This run uses the ASAP7 PDK with modified .lib files. The gates' delay, capacitance and power values were changed, so the results differ from those of the original ASAP7. The other PDK files (.lef, .gds, wire RC) are unchanged.

==> src/rtl/mc_controller_if.sv <==
// Control bundle between the multicycle controller and the datapath.
// The master side drives the strobes and mux selects. The slave side supplies the latched instruction word.
interface mc_controller_if;
    logic [31:0] Instr;
    logic        IRWrite;
    logic        PCWrite;
    logic [1:0]  RegDst;
    logic        ALUSrc;
    logic [1:0]  DataSrc;
    logic        RegWrite;
    logic        MemWrite;
    logic [1:0]  NPC_Sel;
    logic [1:0]  ExtOp;
    logic [2:0]  ALUOp;
    logic [2:0]  State;
    logic        Illegal;

    modport master (
        input  Instr,
        output IRWrite, PCWrite, RegDst, ALUSrc, DataSrc, RegWrite, MemWrite,
               NPC_Sel, ExtOp, ALUOp, State, Illegal
    );

    modport slave (
        output Instr,
        input  IRWrite, PCWrite, RegDst, ALUSrc, DataSrc, RegWrite, MemWrite,
               NPC_Sel, ExtOp, ALUOp, State, Illegal
    );
endinterface

==> src/rtl/mc_controller.sv <==
// Multicycle control FSM for the datapath. It sequences each instruction through FETCH/DECODE/EXEC/MEM/WB.
// Strobes are single-cycle pulses decoded from the state and the instruction class.
module mc_controller #(
    parameter int MEM_LAT = 1
) (
    input  logic           Clk,
    input  logic           Reset,
    mc_controller_if.master io_bus
);
    localparam int            CW       = (MEM_LAT > 1) ? $clog2(MEM_LAT) : 1;
    localparam logic [CW-1:0] CNT_LAST = CW'(MEM_LAT - 1);

    localparam logic [5:0] OP_RTYPE = 6'b000000;
    localparam logic [5:0] OP_ORI   = 6'b001101;
    localparam logic [5:0] OP_LUI   = 6'b001111;
    localparam logic [5:0] OP_LW    = 6'b100011;
    localparam logic [5:0] OP_SW    = 6'b101011;
    localparam logic [5:0] OP_BEQ   = 6'b000100;
    localparam logic [5:0] OP_J     = 6'b000010;
    localparam logic [5:0] OP_JAL   = 6'b000011;
    localparam logic [5:0] FN_ADDU  = 6'b100001;
    localparam logic [5:0] FN_SUBU  = 6'b100011;
    localparam logic [5:0] FN_JR    = 6'b001000;
    localparam logic [5:0] FN_SLL   = 6'b000000;

    typedef enum logic [2:0] {
        FETCH  = 3'd0,
        DECODE = 3'd1,
        EXEC   = 3'd2,
        MEM    = 3'd3,
        WB     = 3'd4
    } state_t;

    typedef enum logic [3:0] {
        OC_NOP, OC_ADDU, OC_SUBU, OC_JR, OC_ORI, OC_LUI,
        OC_LW, OC_SW, OC_BEQ, OC_J, OC_JAL, OC_ILLEGAL
    } opclass_t;

    state_t        r_state;
    opclass_t      r_opclass;
    logic [CW-1:0] r_cnt;

    opclass_t      w_dec;
    opclass_t      w_sel_cls;
    logic          w_dec_short;
    logic          w_mem_last;

    logic          w_irwrite, w_pcwrite, w_regwrite, w_memwrite, w_illegal;
    logic          w_alusrc;
    logic [1:0]    w_regdst, w_datasrc, w_npc_sel, w_extop;
    logic [2:0]    w_aluop;

    always_comb begin
        // NOTE: every signal written here gets a default first, so no latch is inferred on any path.
        w_dec = OC_ILLEGAL;
        case (io_bus.Instr[31:26])
            OP_RTYPE: begin
                case (io_bus.Instr[5:0])
                    FN_ADDU: w_dec = OC_ADDU;
                    FN_SUBU: w_dec = OC_SUBU;
                    FN_JR:   w_dec = OC_JR;
                    FN_SLL:  w_dec = (io_bus.Instr[10:6] == 5'd0) ? OC_NOP : OC_ILLEGAL;
                    default: w_dec = OC_ILLEGAL;
                endcase
            end
            OP_ORI:  w_dec = OC_ORI;
            OP_LUI:  w_dec = OC_LUI;
            OP_LW:   w_dec = OC_LW;
            OP_SW:   w_dec = OC_SW;
            OP_BEQ:  w_dec = OC_BEQ;
            OP_J:    w_dec = OC_J;
            OP_JAL:  w_dec = OC_JAL;
            default: w_dec = OC_ILLEGAL;
        endcase
    end

    // These classes finish in DECODE and never reach EXEC.
    assign w_dec_short = (w_dec == OC_J)   || (w_dec == OC_JAL) || (w_dec == OC_JR) ||
                         (w_dec == OC_NOP) || (w_dec == OC_ILLEGAL);
    assign w_mem_last  = (r_state == MEM) && (r_cnt == CNT_LAST);

    always_ff @(posedge Clk) begin
        // NOTE: non-blocking assignments only, so every register samples the values from before the edge.
        if (!Reset) begin
            r_state   <= FETCH;
            r_opclass <= OC_NOP;
            r_cnt     <= '0;
        end else begin
            case (r_state)
                FETCH:  r_state <= DECODE;
                DECODE: begin
                    r_opclass <= w_dec;
                    r_state   <= w_dec_short ? FETCH : EXEC;
                end
                EXEC: begin
                    case (r_opclass)
                        OC_ADDU, OC_SUBU, OC_ORI, OC_LUI: r_state <= WB;
                        OC_LW, OC_SW: begin
                            r_state <= MEM;
                            r_cnt   <= '0;
                        end
                        default: r_state <= FETCH;
                    endcase
                end
                MEM: begin
                    if (w_mem_last) begin
                        r_state <= (r_opclass == OC_LW) ? WB : FETCH;
                    end else begin
                        r_cnt <= r_cnt + 1'b1;
                    end
                end
                default: r_state <= FETCH;
            endcase
        end
    end

    // Selects come from the registered class in EXEC..WB. In DECODE they come from the live decode, and only for jumps.
    always_comb begin
        w_sel_cls = OC_NOP;
        case (r_state)
            DECODE:        w_sel_cls = (w_dec == OC_J || w_dec == OC_JAL || w_dec == OC_JR) ? w_dec : OC_NOP;
            EXEC, MEM, WB: w_sel_cls = r_opclass;
            default:       w_sel_cls = OC_NOP;
        endcase
    end

    always_comb begin
        w_irwrite  = 1'b0;
        w_pcwrite  = 1'b0;
        w_regwrite = 1'b0;
        w_memwrite = 1'b0;
        w_illegal  = 1'b0;
        w_regdst   = 2'b00;
        w_alusrc   = 1'b0;
        w_datasrc  = 2'b00;
        w_npc_sel  = 2'b00;
        w_extop    = 2'b00;
        w_aluop    = 3'b000;
        if (Reset) begin
            case (r_state)
                FETCH:  w_irwrite = 1'b1;
                DECODE: begin
                    w_pcwrite  = w_dec_short;
                    w_regwrite = (w_dec == OC_JAL);
                    w_illegal  = (w_dec == OC_ILLEGAL);
                end
                EXEC:   w_pcwrite = (r_opclass == OC_BEQ);
                MEM: begin
                    w_memwrite = w_mem_last && (r_opclass == OC_SW);
                    w_pcwrite  = w_mem_last && (r_opclass == OC_SW);
                end
                WB: begin
                    w_regwrite = 1'b1;
                    w_pcwrite  = 1'b1;
                end
                default: ;
            endcase

            case (w_sel_cls)
                OC_ADDU: w_regdst = 2'b01;
                OC_SUBU: begin
                    w_regdst = 2'b01;
                    w_aluop  = 3'b001;
                end
                OC_ORI: begin
                    w_alusrc = 1'b1;
                    w_aluop  = 3'b010;
                end
                OC_LUI: begin
                    w_alusrc = 1'b1;
                    w_extop  = 2'b10;
                    w_aluop  = 3'b010;
                end
                OC_LW: begin
                    w_alusrc  = 1'b1;
                    w_extop   = 2'b01;
                    w_datasrc = 2'b01;
                end
                OC_SW: begin
                    w_alusrc = 1'b1;
                    w_extop  = 2'b01;
                end
                OC_BEQ: begin
                    w_aluop   = 3'b001;
                    w_npc_sel = 2'b01;
                end
                OC_J:    w_npc_sel = 2'b10;
                OC_JAL: begin
                    w_npc_sel = 2'b10;
                    w_regdst  = 2'b10;
                    w_datasrc = 2'b10;
                end
                OC_JR:   w_npc_sel = 2'b11;
                default: ;
            endcase
        end
    end

    assign io_bus.IRWrite  = w_irwrite;
    assign io_bus.PCWrite  = w_pcwrite;
    assign io_bus.RegWrite = w_regwrite;
    assign io_bus.MemWrite = w_memwrite;
    assign io_bus.Illegal  = w_illegal;
    assign io_bus.RegDst   = w_regdst;
    assign io_bus.ALUSrc   = w_alusrc;
    assign io_bus.DataSrc  = w_datasrc;
    assign io_bus.NPC_Sel  = w_npc_sel;
    assign io_bus.ExtOp    = w_extop;
    assign io_bus.ALUOp    = w_aluop;
    assign io_bus.State    = r_state;
endmodule
==> src/flat_wrapper.sv <==
// flat-port wrapper written by rule: the top's interface ports become plain ports
module mc_controller_flat 
#(
    parameter int MEM_LAT = 1
)
  (Clk, Reset, io_bus_Instr, io_bus_IRWrite, io_bus_PCWrite, io_bus_RegDst, io_bus_ALUSrc, io_bus_DataSrc, io_bus_RegWrite, io_bus_MemWrite, io_bus_NPC_Sel, io_bus_ExtOp, io_bus_ALUOp, io_bus_State, io_bus_Illegal);
  mc_controller_if io_bus_i ();
  input  logic Clk;
  input  logic Reset;
  input wire logic [$bits(io_bus_i.Instr)-1:0] io_bus_Instr;
  output wire logic [$bits(io_bus_i.IRWrite)-1:0] io_bus_IRWrite;
  output wire logic [$bits(io_bus_i.PCWrite)-1:0] io_bus_PCWrite;
  output wire logic [$bits(io_bus_i.RegDst)-1:0] io_bus_RegDst;
  output wire logic [$bits(io_bus_i.ALUSrc)-1:0] io_bus_ALUSrc;
  output wire logic [$bits(io_bus_i.DataSrc)-1:0] io_bus_DataSrc;
  output wire logic [$bits(io_bus_i.RegWrite)-1:0] io_bus_RegWrite;
  output wire logic [$bits(io_bus_i.MemWrite)-1:0] io_bus_MemWrite;
  output wire logic [$bits(io_bus_i.NPC_Sel)-1:0] io_bus_NPC_Sel;
  output wire logic [$bits(io_bus_i.ExtOp)-1:0] io_bus_ExtOp;
  output wire logic [$bits(io_bus_i.ALUOp)-1:0] io_bus_ALUOp;
  output wire logic [$bits(io_bus_i.State)-1:0] io_bus_State;
  output wire logic [$bits(io_bus_i.Illegal)-1:0] io_bus_Illegal;
  assign io_bus_i.Instr = io_bus_Instr;
  assign io_bus_IRWrite = io_bus_i.IRWrite;
  assign io_bus_PCWrite = io_bus_i.PCWrite;
  assign io_bus_RegDst = io_bus_i.RegDst;
  assign io_bus_ALUSrc = io_bus_i.ALUSrc;
  assign io_bus_DataSrc = io_bus_i.DataSrc;
  assign io_bus_RegWrite = io_bus_i.RegWrite;
  assign io_bus_MemWrite = io_bus_i.MemWrite;
  assign io_bus_NPC_Sel = io_bus_i.NPC_Sel;
  assign io_bus_ExtOp = io_bus_i.ExtOp;
  assign io_bus_ALUOp = io_bus_i.ALUOp;
  assign io_bus_State = io_bus_i.State;
  assign io_bus_Illegal = io_bus_i.Illegal;
  mc_controller #(.MEM_LAT(MEM_LAT)) u_core (.Clk(Clk), .Reset(Reset), .io_bus(io_bus_i));
endmodule
==> config.mk <==
export PLATFORM = asap7
export DESIGN_NAME = mc_controller_flat
export DESIGN_NICKNAME = d
export VERILOG_FILES = /design/src/rtl/mc_controller_if.sv /design/src/rtl/mc_controller.sv /design/src/flat_wrapper.sv
export SDC_FILE = /design/constraint.sdc
export NUM_CORES = 1
export LEC_CHECK = 0
export ABC_AREA = 0
export BC_NLDM_LIB_FILES = /design/modified/asap7sc7p5t_AO_RVT_FF_nldm_211120.lib /design/modified/asap7sc7p5t_INVBUF_RVT_FF_nldm_220122.lib /design/modified/asap7sc7p5t_OA_RVT_FF_nldm_211120.lib /design/modified/asap7sc7p5t_SIMPLE_RVT_FF_nldm_211120.lib /design/modified/asap7sc7p5t_SEQ_RVT_FF_nldm_220123.lib
export BUFFER_PORTS_ARGS = -buffer_cell BUFx4_ASAP7_75t_R
export CORE_MARGIN = 1
export CORE_UTILIZATION = 53
export CORNER = BC
export DETAILED_ROUTE_END_ITERATION = 8
export GPL_ROUTABILITY_DRIVEN = 0
export GPL_TIMING_DRIVEN = 0
export PLACE_DENSITY = 0.86
export REMOVE_ABC_BUFFERS = 1
export SLEW_MARGIN = 5
export SYNTH_ARGS = -nofsm -noshare
export SYNTH_HDL_FRONTEND = slang
export SYNTH_SLANG_ARGS = --single-unit
==> constraint.sdc <==
# times in ps, capacitances in fF
create_clock -name Clk -period 229 [get_ports Clk]
set_input_delay 34.35 -clock Clk [delete_from_list [all_inputs] [get_ports Clk]]
set_output_delay 34.35 -clock Clk [all_outputs]
set_load 0.5 [all_outputs]
==> asap7_excerpts/config.mk <==
# Some lines of asap7/config.mk
# A value set with ?= is a default, which the design's own settings replace.
export DONT_USE_CELLS          = *x1p*_ASAP7* *xp*_ASAP7*
export DONT_USE_CELLS          += SDF* ICG*
export PLACE_DENSITY ?= 0.60
export MIN_ROUTING_LAYER       ?= M2
export MIN_CLK_ROUTING_LAYER   ?= M4
export MAX_ROUTING_LAYER       ?= M7
==> asap7_excerpts/tech.lef <==
# Some lines of asap7/lef/asap7_tech_1x_201209.lef
LAYER M1
  TYPE ROUTING ;
  DIRECTION VERTICAL ;
  PITCH 0.036 ;
  WIDTH 0.018 ;
END M1
LAYER M2
  TYPE ROUTING ;
  DIRECTION HORIZONTAL ;
  WIDTH 0.018 ;
  PITCH 0.045 0.036 ;
END M2
LAYER M3
  TYPE ROUTING ;
  DIRECTION VERTICAL ;
  PITCH 0.036 ;
  WIDTH 0.018 ;
END M3
LAYER M4
  TYPE ROUTING ;
  DIRECTION HORIZONTAL ;
  PITCH 0.048 ;
  WIDTH 0.024 ;
END M4
LAYER M5
  TYPE ROUTING ;
  DIRECTION VERTICAL ;
  PITCH 0.048 ;
  WIDTH 0.024 ;
END M5
LAYER M6
  TYPE ROUTING ;
  DIRECTION HORIZONTAL ;
  PITCH 0.064 ;
  WIDTH 0.032 ;
END M6
LAYER M7
  TYPE ROUTING ;
  DIRECTION VERTICAL ;
  PITCH 0.064 ;
  WIDTH 0.032 ;
  TYPE ROUTING ;
  DIRECTION VERTICAL ;
END M7
# Some lines of asap7/lef/asap7sc7p5t_28_R_1x_220121a.lef
SITE asap7sc7p5t
  CLASS CORE ;
  SIZE 0.054 BY 0.270 ;
END asap7sc7p5t
==> asap7_excerpts/setRC.tcl <==
# Some lines of asap7/setRC.tcl
# kohm/um and fF/um, for estimates until the routed wires are extracted.
set_layer_rc -layer M2 -resistance 4.62311E-02 -capacitance 1.84542E-01
set_layer_rc -layer M3 -resistance 3.63251E-02 -capacitance 1.53955E-01
set_layer_rc -layer M4 -resistance 2.03083E-02 -capacitance 1.89434E-01
set_layer_rc -layer M5 -resistance 1.93005E-02 -capacitance 1.71593E-01
set_layer_rc -layer M6 -resistance 1.18619E-02 -capacitance 1.76146E-01
set_layer_rc -layer M7 -resistance 1.25311E-02 -capacitance 1.47030E-01
set_wire_rc -signal -resistance 3.23151E-02 -capacitance 1.73323E-01
set_wire_rc -clock -resistance 5.13971E-02 -capacitance 1.44549E-01
==> asap7_excerpts/modified/cells.lib <==
/* Modified .lib (not the original ASAP7 values) */
/* Excerpt of the modified library that the flow read. Cells: for some kinds of gate, the type with
   the most total area after synthesis of run 1. It also covers part of the worst setup path after
   layout of run 1. Some of that path's arcs have their delay table, with only the index points near
   the path's slews and loads. Where several tables fit an arc's edges, the slowest sets its delay;
   tables that set no delay on this path are left out. The other tables are samples, cut to their
   first index points. All files have the units and conditions of the first. Everything else is left
   out. */
/* /design/modified/asap7sc7p5t_AO_RVT_FF_nldm_211120.lib (modified) */
library (asap7sc7p5t_AO_RVT_FF_nldm_211120) {
  delay_model : table_lookup;
  capacitive_load_unit (1,ff);
  leakage_power_unit : "1pW";
  time_unit : "1ps";
  voltage_unit : "1V";
  nom_voltage : 0.77;
  lu_table_template (delay_template_7x7_x1) {
    variable_1 : input_net_transition;
    variable_2 : total_output_net_capacitance;
  }
  power_lut_template (power_template_7x7_x1) {
    variable_1 : input_transition_time;
    variable_2 : total_output_net_capacitance;
  }
  cell (AO21x1_ASAP7_75t_R) {
    area : 0.08748;
    leakage_power () {
      value : 69.7128;
    }
    pin (Y) {
      direction : output;
      function : "(A1 * A2) + (B)";
      max_capacitance : 46.08;
      internal_power () {
        related_pin : "B";
        when : "(!A1 * !A2)";
        rise_power (power_template_7x7_x1) {
          index_1 ("5, 10, 20");
          index_2 ("0.72, 1.44");
          values ( \
            "0.129546, 0.13564", \
            "0.123325, 0.12834", \
            "0.119683, 0.124229" \
          );
        }
      }
    }
    pin (A1) {
      direction : input;
      capacitance : 0.496006;
      rise_capacitance : 0.496006;
      fall_capacitance : 0.489278;
    }
    pin (A2) {
      direction : input;
      capacitance : 0.507338;
      rise_capacitance : 0.507338;
      fall_capacitance : 0.507201;
    }
    pin (B) {
      direction : input;
      capacitance : 0.50757;
      rise_capacitance : 0.501454;
      fall_capacitance : 0.50757;
    }
  }
  cell (AOI221x1_ASAP7_75t_R) {
    area : 0.20412;
    pin (Y) {
      direction : output;
      function : "(!A1 * !B1 * !C) + (!A1 * !B2 * !C) + (!A2 * !B1 * !C) + (!A2 * !B2 * !C)";
      max_capacitance : 46.08;
      timing () {
        related_pin : "C";
        timing_sense : negative_unate;
        timing_type : combinational;
        when : "(A1 * !A2 * B1 * !B2)";
        cell_rise (delay_template_7x7_x1) {
          index_1 ("5, 10, 20");
          index_2 ("2.88, 5.76, 11.52");
          values ( \
            "9.20255, 14.9834, 26.4925", \
            "9.94105, 15.7011, 27.2043", \
            "11.4797, 17.2482, 28.7689" \
          );
        }
      }
    }
    pin (A1) {
      direction : input;
      capacitance : 0.78053;
      rise_capacitance : 0.766882;
      fall_capacitance : 0.78053;
    }
    pin (A2) {
      direction : input;
      capacitance : 0.743767;
      rise_capacitance : 0.735783;
      fall_capacitance : 0.743767;
    }
    pin (B1) {
      direction : input;
      capacitance : 0.782446;
      rise_capacitance : 0.769975;
      fall_capacitance : 0.782446;
    }
    pin (B2) {
      direction : input;
      capacitance : 0.749758;
      rise_capacitance : 0.742358;
      fall_capacitance : 0.749758;
    }
    pin (C) {
      direction : input;
      capacitance : 0.762673;
      rise_capacitance : 0.762673;
      fall_capacitance : 0.761733;
    }
  }
}
/* /design/modified/asap7sc7p5t_INVBUF_RVT_FF_nldm_220122.lib (modified) */
library (asap7sc7p5t_INVBUF_RVT_FF_nldm_211120) {
  lu_table_template (delay_template_7x7_x1) {
    variable_1 : input_net_transition;
    variable_2 : total_output_net_capacitance;
  }
  cell (BUFx2_ASAP7_75t_R) {
    area : 0.0729;
    leakage_power () {
      value : 43.4893;
    }
    pin (Y) {
      direction : output;
      function : "A";
      max_capacitance : 92.16;
    }
    pin (A) {
      direction : input;
      capacitance : 0.536649;
      rise_capacitance : 0.536649;
      fall_capacitance : 0.536337;
    }
  }
  cell (BUFx4_ASAP7_75t_R) {
    area : 0.10206;
    pin (Y) {
      direction : output;
      function : "A";
      max_capacitance : 184.32;
      timing () {
        related_pin : "A";
        timing_sense : positive_unate;
        timing_type : combinational;
        cell_rise (delay_template_7x7_x1) {
          index_1 ("5, 10, 20");
          index_2 ("2.88, 5.76");
          values ( \
            "10.7651, 12.3655", \
            "11.6957, 13.3345", \
            "13.5656, 15.1527" \
          );
        }
      }
    }
    pin (A) {
      direction : input;
      capacitance : 0.541228;
      rise_capacitance : 0.541228;
      fall_capacitance : 0.540785;
    }
  }
  cell (INVx1_ASAP7_75t_R) {
    area : 0.04374;
    leakage_power () {
      value : 16.6343;
    }
    pin (Y) {
      direction : output;
      function : "!A";
      max_capacitance : 46.08;
      timing () {
        related_pin : "A";
        timing_sense : negative_unate;
        timing_type : combinational;
        cell_rise (delay_template_7x7_x1) {
          index_1 ("5, 10");
          index_2 ("0.72, 1.44, 2.88");
          values ( \
            "4.37585, 6.03971, 9.29781", \
            "5.62111, 7.45655, 10.7" \
          );
        }
      }
    }
    pin (A) {
      direction : input;
      capacitance : 0.64953;
      rise_capacitance : 0.649494;
      fall_capacitance : 0.64953;
    }
  }
}
/* /design/modified/asap7sc7p5t_OA_RVT_FF_nldm_211120.lib (modified) */
library (asap7sc7p5t_OA_RVT_FF_nldm_211120) {
  lu_table_template (delay_template_7x7_x1) {
    variable_1 : input_net_transition;
    variable_2 : total_output_net_capacitance;
  }
  cell (OA21x2_ASAP7_75t_R) {
    area : 0.10206;
    leakage_power () {
      value : 53.2769;
    }
    pin (Y) {
      direction : output;
      function : "(A1 * B) + (A2 * B)";
      max_capacitance : 92.16;
      timing () {
        related_pin : "A1";
        timing_sense : positive_unate;
        timing_type : combinational;
        cell_rise (delay_template_7x7_x1) {
          index_1 ("5, 10");
          index_2 ("1.44, 2.88");
          values ( \
            "8.36345, 9.71665", \
            "9.14494, 10.4985" \
          );
        }
      }
    }
    pin (A1) {
      direction : input;
      capacitance : 0.457584;
      rise_capacitance : 0.451489;
      fall_capacitance : 0.457584;
    }
    pin (A2) {
      direction : input;
      capacitance : 0.479883;
      rise_capacitance : 0.479883;
      fall_capacitance : 0.479832;
    }
    pin (B) {
      direction : input;
      capacitance : 0.470878;
      rise_capacitance : 0.470878;
      fall_capacitance : 0.465646;
    }
  }
}
/* /design/modified/asap7sc7p5t_SIMPLE_RVT_FF_nldm_211120.lib (modified) */
library (asap7sc7p5t_SIMPLE_RVT_FF_nldm_250407) {
  lu_table_template (delay_template_7x7) {
    variable_1 : input_net_transition;
    variable_2 : total_output_net_capacitance;
  }
  power_lut_template (power_template_7x7) {
    variable_1 : input_transition_time;
    variable_2 : total_output_net_capacitance;
  }
  cell (AND3x1_ASAP7_75t_R) {
    area : 0.08748;
    cell_leakage_power : 29.017;
    leakage_power () {
      value : 29.017;
    }
    pin (Y) {
      direction : output;
      function : "(A * B * C)";
      max_capacitance : 46.08;
      timing () {
        related_pin : "B";
        timing_sense : positive_unate;
        timing_type : combinational;
        cell_fall (delay_template_7x7) {
          index_1 ("10, 20");
          index_2 ("0.72, 1.44");
          values ( \
            "8.99618, 10.3842", \
            "10.9182, 12.3407" \
          );
        }
      }
      internal_power () {
        related_pin : "C";
        rise_power (power_template_7x7) {
          index_1 ("5, 10, 20");
          index_2 ("0.72, 1.44, 2.88");
          values ( \
            "0.5794, 0.595134, 0.614122", \
            "0.562315, 0.57788, 0.596926", \
            "0.546464, 0.556646, 0.573613" \
          );
        }
      }
    }
    pin (A) {
      direction : input;
      capacitance : 0.581457;
      rise_capacitance : 0.580656;
      fall_capacitance : 0.581457;
    }
    pin (B) {
      direction : input;
      capacitance : 0.545078;
      rise_capacitance : 0.545078;
      fall_capacitance : 0.535136;
    }
    pin (C) {
      direction : input;
      capacitance : 0.574421;
      rise_capacitance : 0.574421;
      fall_capacitance : 0.563795;
    }
  }
  cell (NAND2x1_ASAP7_75t_R) {
    area : 0.08748;
    cell_leakage_power : 51.8462;
    leakage_power () {
      value : 51.8462;
    }
    pin (Y) {
      direction : output;
      function : "(!A) + (!B)";
      max_capacitance : 46.08;
      timing () {
        related_pin : "A";
        timing_sense : negative_unate;
        timing_type : combinational;
        cell_rise (delay_template_7x7) {
          index_1 ("5, 10, 20");
          index_2 ("0.72, 1.44, 2.88");
          values ( \
            "7.52229, 9.46448, 13.2398", \
            "9.11216, 11.066, 14.867", \
            "11.9255, 14.2502, 18.2011" \
          );
        }
      }
    }
    pin (A) {
      direction : input;
      capacitance : 0.798445;
      rise_capacitance : 0.798445;
      fall_capacitance : 0.773529;
    }
    pin (B) {
      direction : input;
      capacitance : 0.799607;
      rise_capacitance : 0.798416;
      fall_capacitance : 0.799607;
    }
  }
  cell (NOR3x1_ASAP7_75t_R) {
    area : 0.16038;
    cell_leakage_power : 19.3947;
    leakage_power () {
      value : 19.3947;
    }
    pin (Y) {
      direction : output;
      function : "(!A * !B * !C)";
      max_capacitance : 46.08;
      timing () {
        related_pin : "A";
        timing_sense : negative_unate;
        timing_type : combinational;
        cell_rise (delay_template_7x7) {
          index_1 ("5, 10, 20");
          index_2 ("0.72, 1.44, 2.88");
          values ( \
            "3.92946, 5.13845, 7.46268", \
            "4.72753, 5.95271, 8.28348", \
            "5.73581, 7.34862, 10.0214" \
          );
        }
      }
    }
    pin (A) {
      direction : input;
      capacitance : 1.30606;
      rise_capacitance : 1.30606;
      fall_capacitance : 1.30177;
    }
    pin (B) {
      direction : input;
      capacitance : 1.27081;
      rise_capacitance : 1.22597;
      fall_capacitance : 1.27081;
    }
    pin (C) {
      direction : input;
      capacitance : 1.23505;
      rise_capacitance : 1.18534;
      fall_capacitance : 1.23505;
    }
  }
  cell (OR3x1_ASAP7_75t_R) {
    area : 0.08748;
    cell_leakage_power : 36.4034;
    leakage_power () {
      value : 36.4034;
    }
    pin (Y) {
      direction : output;
      function : "(A) + (B) + (C)";
      max_capacitance : 46.08;
    }
    pin (A) {
      direction : input;
      capacitance : 0.483734;
      rise_capacitance : 0.483734;
      fall_capacitance : 0.482826;
    }
    pin (B) {
      direction : input;
      capacitance : 0.453758;
      rise_capacitance : 0.44508;
      fall_capacitance : 0.453758;
    }
    pin (C) {
      direction : input;
      capacitance : 0.478238;
      rise_capacitance : 0.468541;
      fall_capacitance : 0.478238;
    }
  }
  cell (OR4x1_ASAP7_75t_R) {
    area : 0.10206;
    pin (Y) {
      direction : output;
      function : "(A) + (B) + (C) + (D)";
      max_capacitance : 46.08;
      timing () {
        related_pin : "D";
        timing_sense : positive_unate;
        timing_type : combinational;
        cell_fall (delay_template_7x7) {
          index_1 ("10, 20");
          index_2 ("1.44, 2.88");
          values ( \
            "20.1121, 23.3565", \
            "21.1568, 24.4011" \
          );
        }
      }
    }
    pin (A) {
      direction : input;
      capacitance : 0.486128;
      rise_capacitance : 0.486128;
      fall_capacitance : 0.484981;
    }
    pin (B) {
      direction : input;
      capacitance : 0.454097;
      rise_capacitance : 0.445587;
      fall_capacitance : 0.454097;
    }
    pin (C) {
      direction : input;
      capacitance : 0.453127;
      rise_capacitance : 0.443753;
      fall_capacitance : 0.453127;
    }
    pin (D) {
      direction : input;
      capacitance : 0.466528;
      rise_capacitance : 0.456336;
      fall_capacitance : 0.466528;
    }
  }
  cell (TIELOx1_ASAP7_75t_R) {
    area : 0.04374;
    cell_leakage_power : 0.915648;
    leakage_power () {
      value : 0.915648;
    }
    pin (L) {
      direction : output;
      function : "0";
    }
  }
  cell (XNOR2x1_ASAP7_75t_R) {
    area : 0.17496;
    pin (Y) {
      direction : output;
      function : "(A * B) + (!A * !B)";
      max_capacitance : 46.08;
      timing () {
        related_pin : "A";
        timing_sense : positive_unate;
        timing_type : combinational;
        when : "B";
        cell_rise (delay_template_7x7) {
          index_1 ("20, 40, 80");
          index_2 ("0.72, 1.44, 2.88");
          values ( \
            "12.2682, 13.2311, 14.879", \
            "14.7505, 15.7231, 17.4067", \
            "18.1008, 19.1241, 20.8341" \
          );
        }
      }
    }
    pin (A) {
      direction : input;
      capacitance : 1.69803;
      rise_capacitance : 1.65295;
      fall_capacitance : 1.69803;
    }
    pin (B) {
      direction : input;
      capacitance : 1.71623;
      rise_capacitance : 1.7018;
      fall_capacitance : 1.71623;
    }
  }
  cell (XNOR2x2_ASAP7_75t_R) {
    area : 0.16038;
    cell_leakage_power : 112.686;
    leakage_power () {
      value : 112.686;
    }
    pin (Y) {
      direction : output;
      function : "(A * B) + (!A * !B)";
      max_capacitance : 92.16;
    }
    pin (A) {
      direction : input;
      capacitance : 1.09306;
      rise_capacitance : 1.08659;
      fall_capacitance : 1.09306;
    }
    pin (B) {
      direction : input;
      capacitance : 1.02448;
      rise_capacitance : 1.02448;
      fall_capacitance : 0.927399;
    }
  }
}
/* /design/modified/asap7sc7p5t_SEQ_RVT_FF_nldm_220123.lib (modified) */
library (asap7sc7p5t_SEQ_RVT_FF_nldm_220123) {
  lu_table_template (delay_template_7x7) {
    variable_1 : input_net_transition;
    variable_2 : total_output_net_capacitance;
  }
  power_lut_template (passive_power_template_7x1) {
    variable_1 : input_transition_time;
  }
  cell (DFFHQNx1_ASAP7_75t_R) {
    area : 0.2916;
    leakage_power () {
      value : 119.051;
    }
    pin (QN) {
      direction : output;
      function : "IQN";
      max_capacitance : 46.08;
      timing () {
        related_pin : "CLK";
        timing_sense : non_unate;
        timing_type : rising_edge;
        cell_rise (delay_template_7x7) {
          index_1 ("5, 10");
          index_2 ("0.72, 1.44, 2.88");
          values ( \
            "21.6031, 23.7352, 27.2211", \
            "22.6098, 24.7164, 28.2062" \
          );
        }
      }
    }
    pin (CLK) {
      direction : input;
      capacitance : 0.475029;
      rise_capacitance : 0.470879;
      fall_capacitance : 0.475029;
      internal_power () {
        when : "(!D * !QN)";
        fall_power (passive_power_template_7x1) {
          index_1 ("5, 10");
          values ( \
            "0.70804, 0.702325" \
          );
        }
      }
    }
    pin (D) {
      direction : input;
      capacitance : 0.565429;
      rise_capacitance : 0.565429;
      fall_capacitance : 0.563523;
    }
    ff (IQN,IQNN) {
      clocked_on : "CLK";
      next_state : "!D";
    }
  }
}
(results with the modified .lib)
; ---- The excerpt's cells in the synthesized netlist of run 1
[synth_cell_usage]
columns = lib_cell, count, total_area_um2
row1 = DFFHQNx1, 8, 2.333
row2 = AND3x1, 13, 1.137
row3 = AO21x1, 13, 1.137
row4 = INVx1, 22, 0.962
row5 = NAND2x1, 9, 0.787
row6 = OR3x1, 9, 0.787
row7 = OA21x2, 7, 0.714
row8 = NOR3x1, 4, 0.642
row9 = BUFx2, 8, 0.583
row10 = XNOR2x2, 2, 0.321
row11 = AOI221x1, 1, 0.204
row12 = OR4x1, 2, 0.204
row13 = XNOR2x1, 1, 0.175
row14 = TIELOx1, 1, 0.044
row15 = types not in the excerpt (19), 57, 6.474
row16 = all cells, 157, 16.505

; ---- Cell delays on the worst setup path of the routed design of run 1
; Loads are pin plus wire capacitance. Wire resistance can move a delay away from a plain table lookup.
[layout_path_start]
path_kind = input to output
port_arrival_ps = 34.4
[layout_arcs]
columns = lib_cell, pins, edge_in_out, input_wire_delay_ps, input_transition_ps, fanout, load_fF, cell_delay_ps
row1 = BUFx4, A to Y, fall to fall, 0.0, 0.1, 7, 4.67, 11.3
row2 = OR3x1, B to Y, fall to fall, 0.3, 7.3, 3, 2.10, 16.6
row3 = OR4x1, D to Y, fall to fall, 0.3, 11.1, 3, 1.91, 21.2
row4 = OR3x1, A to Y, fall to fall, 0.2, 11.4, 4, 3.22, 18.7
row5 = AND3x1, B to Y, fall to fall, 0.3, 14.8, 1, 0.87, 10.2
row6 = AOI221x1, C to Y, fall to rise, 0.1, 5.0, 9, 11.35, 25.3
row7 = XNOR2x1, A to Y, rise to rise, 0.9, 57.5, 1, 0.78, 16.3
row8 = AND3x2, C to Y, rise to rise, 0.1, 13.9, 1, 0.56, 14.6
row9 = BUFx4, A to Y, rise to rise, 0.0, 5.4, 1, 0.74, 9.7
[layout_path_end]
arrival_time_ps = 180.4
t_required_ps = 194.7
path_slack_ps = 14.2

(results with the modified .lib)
==> summary.md, run 1 <==
The flip-flop and latch area is 2.33 sq um, and the average cell area after synthesis is 0.105 sq um. In this run, synthesis produced a sequential element count of 8. In the final layout, the share of cells above drive strength 1 is 37.6%. Buffers placed on the I/O ports in this run total 37.

The power per standard cell area was 8020 nW/um^2; the wire length after detailed routing was 342 microns. In this run the clock root is driven by a BUFx2_ASAP7_75t_R. For the number of max-cap violations, the log shows 0.

The clock-pin slew on the worst setup and hold paths is 6 ps. The maximum VDD drop is 5.99 mV, and the net switching power figure is 0.0000458 W. In the final timing run, aggregate negative setup slack is 0 ps. The slowest stage of the critical path is the AOI221x1_ASAP7_75t_R cell.

In this run, flip-flops and latches consume 36.4% of the power. The final layout contains 222 nets. The internal power of the cells totals 0.000120 W. The tools report the number of placement rows as 20. Post-route clock skew: 0.880 ps. The worst setup path is launched from a primary input. Hold repair after CTS inserted 0 buffers. The critical path goes through BUFx4 -> OR3x1 -> OR4x1 -> OR3x1 -> AND3x1 -> AOI221x1 -> XNOR2x1 -> AND3x2 -> BUFx4. Static timing analysis puts the maximum clock frequency at 4.66 GHz. Setup violations remaining at the end of the flow were counted as 0.

The flow ran to the end, and the final reports show no timing, DRC or antenna violations. The first TritonRoute pass finished after 2 iterations. The M4 global-route usage was 2.42%; the number of nets with antenna violations after detailed routing was 0.

In the routed design, unresolved DRC markers number 0. In this run, post-CTS repair resized a total of 0 instances. Setup repair after global routing left no endpoint under its margin. The total global routing overflow was 0. Maximum number of pins on one net before global-route repair: 14. TritonCTS built the clock tree. The wire length per cell was 1.51 microns; the worst-skew pair later-pin latency was 16 ps. Overall die area: 57.5 sq um.

After detailed routing, the number of vias per cell comes to 6.51. The multi-input combinational cells in the finished layout cover a total of 12.1 sq um. The via count was 1472; the net switching share of the total power was 27.6%.

Endpoint arrival time on the critical path: 180 ps. The share of total power dissipated in the clock network is 23.7%. M3 is the most crowded layer. For this run, the slowest stage of the critical path takes 25 ps.

0 antenna diodes ended up in the layout. In the global route stage, M3 resource usage came out at 16.1%. The run gives 8 as the total number of clock tree sinks. Dividing the final minimum period by the clock period gives 93.8%. The run gives 1 as the CTS H-tree depth. The post-synthesis cell area is 16.5 sq um, and the effective utilization at floorplan is 55.5%.

The number of endpoints with negative hold slack in the final report was 0; the maximum number of buffers from clock root to sink was 2. After synthesis, the netlist uses 33 different library cells. Starting DRC count in detailed routing: 27. The worst setup path is captured at a primary output.

The worst relative slew slack is 80.5%. Counting the fill cells in the layout gives 178. The tightest min-delay check is of the register to register type. Once the clock tree was built, the setup fixing pass inserted 0 buffers. The run gives 195 ps as the endpoint required time on the critical path. Detailed routing placed a total of 183 microns of wire on M3. Measured along the x axis, the die boundary spans 7.58 microns.

The detailed placer's ending HPWL was 290 microns; the global-route wire length before repair was 584 microns. The share of total power dissipated in combinational logic is 39.9%. The TritonCTS buffer count was 3. In the final routing, the length of wire on M2 measures 117 microns. For this design the static power due to leakage is 7.74 nW. The cell count after synthesis came out at 157. After layout, the minimum clock period comes to 215 ps.

Global routing used 14.4% of the available M2 tracks. The setup path with the least slack is of type primary input to primary output. From synthesis to final layout, the design area changed by 25.1%. The part of the Yosys area used for sequential elements came out at 14.1%. The synthesis warning total is 1, and the number of placed I/O pins is 54.

For this run, the share of the core covered by cells in the final layout is 69.4%. At the pin with the least slew margin, the transition time is 62.5 ps. The number of pins with negative max-slew slack in the final report is 0, and the all-layer global routing usage is 7.38%. The tools report the number of global-route vias before repair as 1431. The biggest fanout along the worst timing path came out at 9. The die span in y was 7.58 microns.

The M4 routed wirelength is 27 microns, and the core area is 29.7 sq um.
==> state kept, by name (all words and copies together) (netlist names) <==
signal,cells
u_core.r_opclass,4
u_core.io_bus.State,3
u_core.r_cnt,1
==> logic make-up after synthesis <==
family,Yosys count,synth area share [%]
buffers and inverters,33,12.0
other,1,0.265
XOR/XNOR,3,3.00
AND/OR/NAND/NOR,73,44.2
flip-flops,8,14.1
AO/OA/AOI/OAI,39,26.4
==> cells in the final DEF, fill, tap and decap left out, types with 2 or more instances in the layout <==
| cell type | n |
|---|---|
| AO21x1_ASAP7_75t_R | 13 |
| OR3x2_ASAP7_75t_R | 3 |
| AO32x1_ASAP7_75t_R | 3 |
| AND3x1_ASAP7_75t_R | 13 |
| OR4x1_ASAP7_75t_R | 2 |
| BUFx4_ASAP7_75t_R | 37 |
| DFFHQNx1_ASAP7_75t_R | 8 |
| NOR3x1_ASAP7_75t_R | 4 |
| OR5x1_ASAP7_75t_R | 2 |
| NOR2x1_ASAP7_75t_R | 7 |
| INVx1_ASAP7_75t_R | 22 |
| XNOR2x2_ASAP7_75t_R | 2 |
| AOI211x1_ASAP7_75t_R | 2 |
| AND2x2_ASAP7_75t_R | 7 |
| AND4x1_ASAP7_75t_R | 5 |
| OR2x2_ASAP7_75t_R | 5 |
| OA21x2_ASAP7_75t_R | 7 |
| AND5x1_ASAP7_75t_R | 4 |
| NAND2x1_ASAP7_75t_R | 9 |
| BUFx2_ASAP7_75t_R | 3 |
| AOI21x1_ASAP7_75t_R | 4 |
| OR3x1_ASAP7_75t_R | 9 |
| OAI21x1_ASAP7_75t_R | 2 |
| OA211x2_ASAP7_75t_R | 4 |
==> cell usage after synthesis <==
cell type              n  share of area [%]
AOI221x1_ASAP7_75t_R   1                1.2
NOR3x1_ASAP7_75t_R     4                3.9
AO221x1_ASAP7_75t_R    1               0.88
DFFHQNx1_ASAP7_75t_R   8                 14
OR3x2_ASAP7_75t_R      3                1.9
OA211x2_ASAP7_75t_R    4                2.8
INVx1_ASAP7_75t_R     22                5.8
AND5x1_ASAP7_75t_R     4                2.8
AOI211x1_ASAP7_75t_R   2                2.1
OR3x1_ASAP7_75t_R      9                4.8
AND4x1_ASAP7_75t_R     5                3.1
BUFx2_ASAP7_75t_R      8                3.5
OR5x1_ASAP7_75t_R      2                1.4
TIELOx1_ASAP7_75t_R    1               0.27
AND3x2_ASAP7_75t_R     1               0.62
BUFx6f_ASAP7_75t_R     3                2.7
AO32x1_ASAP7_75t_R     3                2.1
AOI22x1_ASAP7_75t_R    1               0.88
AO21x1_ASAP7_75t_R    13                6.9
OR2x2_ASAP7_75t_R      5                2.7
XNOR2x2_ASAP7_75t_R    2                1.9
NOR3x2_ASAP7_75t_R     1                1.8
AND3x1_ASAP7_75t_R    13                6.9
OAI22x1_ASAP7_75t_R    1               0.88
NAND2x1_ASAP7_75t_R    9                4.8
NAND3x1_ASAP7_75t_R    1               0.97
OR4x1_ASAP7_75t_R      2                1.2
XNOR2x1_ASAP7_75t_R    1                1.1
OAI21x1_ASAP7_75t_R    2                1.4
OA21x2_ASAP7_75t_R     7                4.3
NOR2x1_ASAP7_75t_R     7                3.7
AND2x2_ASAP7_75t_R     7                3.7
AOI21x1_ASAP7_75t_R    4                2.8
==> worst max-delay path: cells and delay by family <==
family                 cells  cell delay (ps)
buffers and inverters      2               21
XOR/XNOR                   1               16
AO/OA/AOI/OAI              1               25
AND/OR/NAND/NOR            5               81
==> metrics by stage <==
step	total power, W	instances	worst slack, ps	instance area (sq um)	hold WS, ps
global placement	0.000126	223	16.0	20.4	28.5
detailed placement	0.000127	223	14.6	20.4	28.7
floorplan	0.000100	146	40.6	15.5	26.8
global route	0.000171	226	11.1	20.6	31.5
finish	0.000166	226	14.2	20.6	30.1
CTS	0.000166	226	14.9	20.6	30.0
==> power by group through the flow <==
stage          registers (W)  clock network, W   logic, W
2_1_floorplan      0.0000603                 0  0.0000397
3_3_place_gp       0.0000609                 0  0.0000649
3_5_place_dp       0.0000610                 0  0.0000659
4_1_cts            0.0000603         0.0000401  0.0000661
5_1_grt            0.0000606         0.0000421  0.0000685
6_report           0.0000603         0.0000392  0.0000661
==> per-layer routing <==
metal / part of all wire (%) / up-vias
M7: 0 / -
M6: 0 / 0
M5: 3.8 / 0
M4: 7.9 / 19
M3: 54 / 83
M2: 34 / 757
M1: - / 613
==> layout make-up <==
type                       count  share of cell area (%)
clock buffer                   3                    1.06
inverter                      22                    4.66
multi-input combinational    115                    58.8
sequential                     8                    11.3
tap                           40                    5.65
tie                            1                   0.212
timing repair buffer          37                    18.3
==> final timing paths <==
path	from	to	slack, ps	depth (start not counted)
max	io_bus_Instr[31]	io_bus_RegDst[0]	14	9
min	u_core.r_cnt	u_core.r_cnt	30	2
max reg2reg	u_core.io_bus.State[2]	u_core.io_bus.State[1]	133	4
min reg2reg	u_core.r_cnt	u_core.r_cnt	30	2
Note: power is estimated with default switching activity, not from simulation.
==> run 2: changes to the inputs <==
--- a/config.mk
+++ b/config.mk
@@ -9,14 +9,13 @@
 export BC_NLDM_LIB_FILES = /design/modified/asap7sc7p5t_AO_RVT_FF_nldm_211120.lib /design/modified/asap7sc7p5t_INVBUF_RVT_FF_nldm_220122.lib /design/modified/asap7sc7p5t_OA_RVT_FF_nldm_211120.lib /design/modified/asap7sc7p5t_SIMPLE_RVT_FF_nldm_211120.lib /design/modified/asap7sc7p5t_SEQ_RVT_FF_nldm_220123.lib
 export BUFFER_PORTS_ARGS = -buffer_cell BUFx4_ASAP7_75t_R
 export CORE_MARGIN = 1
-export CORE_UTILIZATION = 53
+export CORE_UTILIZATION = 45
 export CORNER = BC
 export DETAILED_ROUTE_END_ITERATION = 8
 export GPL_ROUTABILITY_DRIVEN = 0
 export GPL_TIMING_DRIVEN = 0
-export PLACE_DENSITY = 0.86
+export PLACE_DENSITY = 0.76
 export REMOVE_ABC_BUFFERS = 1
-export SLEW_MARGIN = 5
 export SYNTH_ARGS = -nofsm -noshare
 export SYNTH_HDL_FRONTEND = slang
 export SYNTH_SLANG_ARGS = --single-unit
(results with the modified .lib)
==> run 2 against run 1 <==
Net effect:
- clock-buffer cell count is the same
- setup slack lost 0.74 ps
- register-to-register slack hardly changed
- combinational power fell by 0.6%
- critical path depth unchanged
- design area grew 0.56%
- global-route usage is 0.75 points lower
- sequential share of layout area down 0.063 points
==> summary.md, run 2 (synthesis results as in run 1) <==
The total length of routed M3 wires is 177 microns (-3.3%). The biggest cell delay along the critical path is 25 ps (about the same). The total DRC errors in the routed layout came out at 0 (unchanged). Maximum VDD drop: 2.57 mV (-57%). The wire length after detailed routing came out at 334 microns (-2.3%). The global-route wire length before repair is 595 microns (+1.9%). The share of cells above drive strength 1 was 37.6% (unchanged); the total global routing overflow was 0 (unchanged).

The final total negative setup slack is 0 ps (unchanged), and the number of placed I/O pins is 54 (unchanged). On the critical path, the stage with the largest delay is an instance of AOI221x1_ASAP7_75t_R. Commonest non-fill, non-tap cell in the layout: BUFx4_ASAP7_75t_R. TritonCTS built the clock tree. Setup repair after global routing left no endpoint under its margin.

The logs give 28 microns (+3.7%) for the M4 routed wirelength and 181 ps (about the same) for the endpoint arrival time on the critical path. The die span in y is 8.06 microns (+6.3%). The maximum number of buffers from clock root to sink is 2 (unchanged). Number of nets with antenna violations after detailed routing: 0 (unchanged).

The effective utilization at floorplan is 46.4% (-9.1 points), and the all-layer global routing usage is 6.62% (-0.75 points). Count of hold-fix buffers inserted at cts: 0 (unchanged). The signal on the critical path passes through BUFx4 -> OR5x1 -> AND5x1 -> OR3x1 -> AO21x1 -> AOI221x1 -> XNOR2x1 -> AND3x2 -> BUFx4. The run gives 0 (unchanged) as the number of antenna diodes.

The logs give 195 ps (about the same) for the endpoint required time on the critical path and 14 (unchanged) for the maximum number of pins on one net before global-route repair. The final core utilization came out at 58.3% (-11 points). Grouping stages by cell kind, the critical path spends the most delay in simple AND/OR/NAND/NOR gates. The cell seen most often among critical-path stages is BUFx4_ASAP7_75t_R. Library cell used as clock root buffer: BUFx2_ASAP7_75t_R.

The most flop-heavy register is u_core.r_opclass. The number of max-cap violations was 0 (unchanged). The width of the die is 8.06 microns (+6.3%). The tools report the buffer count from post-CTS setup fixing as 0 (unchanged). The tools report the wire length on M2 as 120 microns (+2.6%). The number of setup violations in the final report was 0 (unchanged); the power per standard cell area was 7940 nW/um^2 (-0.95%). The post-route clock skew was 0.857 ps (-0.0228 ps); the top achievable clock speed was 4.64 GHz (-0.34%). The logs give 7.74 nW (unchanged) for the leakage power and 3 (+1) for the number of iterations in the first detailed-routing pass. The run gives 22 (+10%) as the number of placement rows.

The worst min-delay path category was register to register. The run finished with clean final reports. The total number of clock tree sinks came out at 8 (unchanged). The overall die area is 64.9 sq um (+13%). The buffer and inverter count on the worst path is 2 (unchanged), and the number of nets in the layout is 222 (unchanged). Relative to the synthesized area, the layout overhead comes to 25.8%.

For the detailed placer's ending HPWL, the log shows 287 microns (-0.97%). The CTS H-tree depth is 1 (unchanged), and the number of global-route vias before repair is 1436 (+0.35%). Number of flip-flops under the largest register name: 4 (unchanged).

The placed instance area came out at 20.5 sq um (+0.57%). Element type at the critical path end: a primary output. The TritonCTS buffer count is 3 (unchanged). The core area was 35.6 sq um (+20%). The tools report the critical path startpoint category as a primary input. The cell area after layout is 20.8 sq um (+0.56%), and the number of pins with negative max-slew slack in the final report is 0 (unchanged). Post-detailed-route via-to-cell ratio: 6.30 (-3.2%). The clock-pin slew on the worst setup and hold paths is 7 ps (about the same). Number of buffers added on ports: 37 (unchanged). Leaving out fill and tap cells, the most frequent cells in the layout are BUFx4_ASAP7_75t_R (37), INVx1_ASAP7_75t_R (22), AND3x1_ASAP7_75t_R (13), AO21x1_ASAP7_75t_R (13). The biggest fanout along the worst timing path works out to 9 (unchanged). The starting DRC count in detailed routing came out at 23 (-15%).

The run gives 1450 (-1.5%) as the via count. The wire length per cell came out at 1.45 microns (-4.0%). Type of the setup path with the least slack: primary input to primary output. The final cycle utilization of the critical path is 94.1% (+0.32 points), and the post-cts gate resize count is 0 (unchanged).

The slew of the pin with the lowest slew margin works out to 62.3 ps (-0.241 ps). The worst relative slew slack was 80.5% (about the same); the number of endpoints with negative hold slack in the final report was 0 (unchanged). The tools report the worst-skew pair later-pin latency as 16 ps (about the same). Shortest clock period the worst path allows after layout: 216 ps (+0.736 ps).
-- run 2: cell counts in the layout (fill, tap and decap cells not counted) --
Identical to the previous run, type by type.
-- run 2: report_power, final --
part | switching (W) | leakage, nW | internal [W]
Clock | 0.0000169 | 0.0652 | 0.0000221
Sequential | 0.00000490 | 1.02 | 0.0000553
Combinational | 0.0000234 | 6.65 | 0.0000424
Total | 0.0000451 | 7.74 | 0.000120
-- run 2: metrics by stage --
stage | hold slack [ps] | total power, W | worst slack (ps) | std cells
3_5_place_dp | 28.8 | 0.000127 | 13.0 | 227
2_1_floorplan | 26.8 | 0.000100 | 40.6 | 146
6_report | 29.4 | 0.000165 | 13.5 | 230
5_1_grt | 31.5 | 0.000170 | 8.56 | 230
4_1_cts | 29.2 | 0.000166 | 13.4 | 230
3_3_place_gp | 28.4 | 0.000126 | 14.5 | 227
-- run 2: path summary, 6_finish.rpt --
kind	startpoint	end	slack (ps)	cells past startpoint
setup / recovery	io_bus_Instr[6]	io_bus_RegDst[0]	13	9
hold / removal	u_core.r_cnt	u_core.r_cnt	29	2
setup reg to reg	u_core.io_bus.State[2]	u_core.io_bus.State[1]	131	4
hold reg to reg	u_core.r_cnt	u_core.r_cnt	29	2
-- run 2: routing by layer --
| metal | global-route usage (%) | part of all wire [%] |
|---|---|---|
| M2 | 13.7 | 36 |
| M3 | 14.5 | 53 |
| M4 | 2.27 | 8.4 |
| M5 | 1.45 | 2.1 |
| M6 | 0 | 0 |
| M7 | 0 | 0 |
-- run 2: tightest hold or removal path, cell delays in order (launching register included) --
cell                  delay, ps
DFFHQNx1_ASAP7_75t_R         24
INVx1_ASAP7_75t_R             4
AND3x1_ASAP7_75t_R            7
-- run 2: area by class of cell --
type | instances | area, sq um
clock buffer | 3 | 0.219
fill | 213 | 14.8
inverter | 22 | 0.962
multi-input combinational | 115 | 12.1
sequential | 8 | 2.33
tap | 44 | 1.28
tie | 1 | 0.0437
timing repair buffer | 37 | 3.78
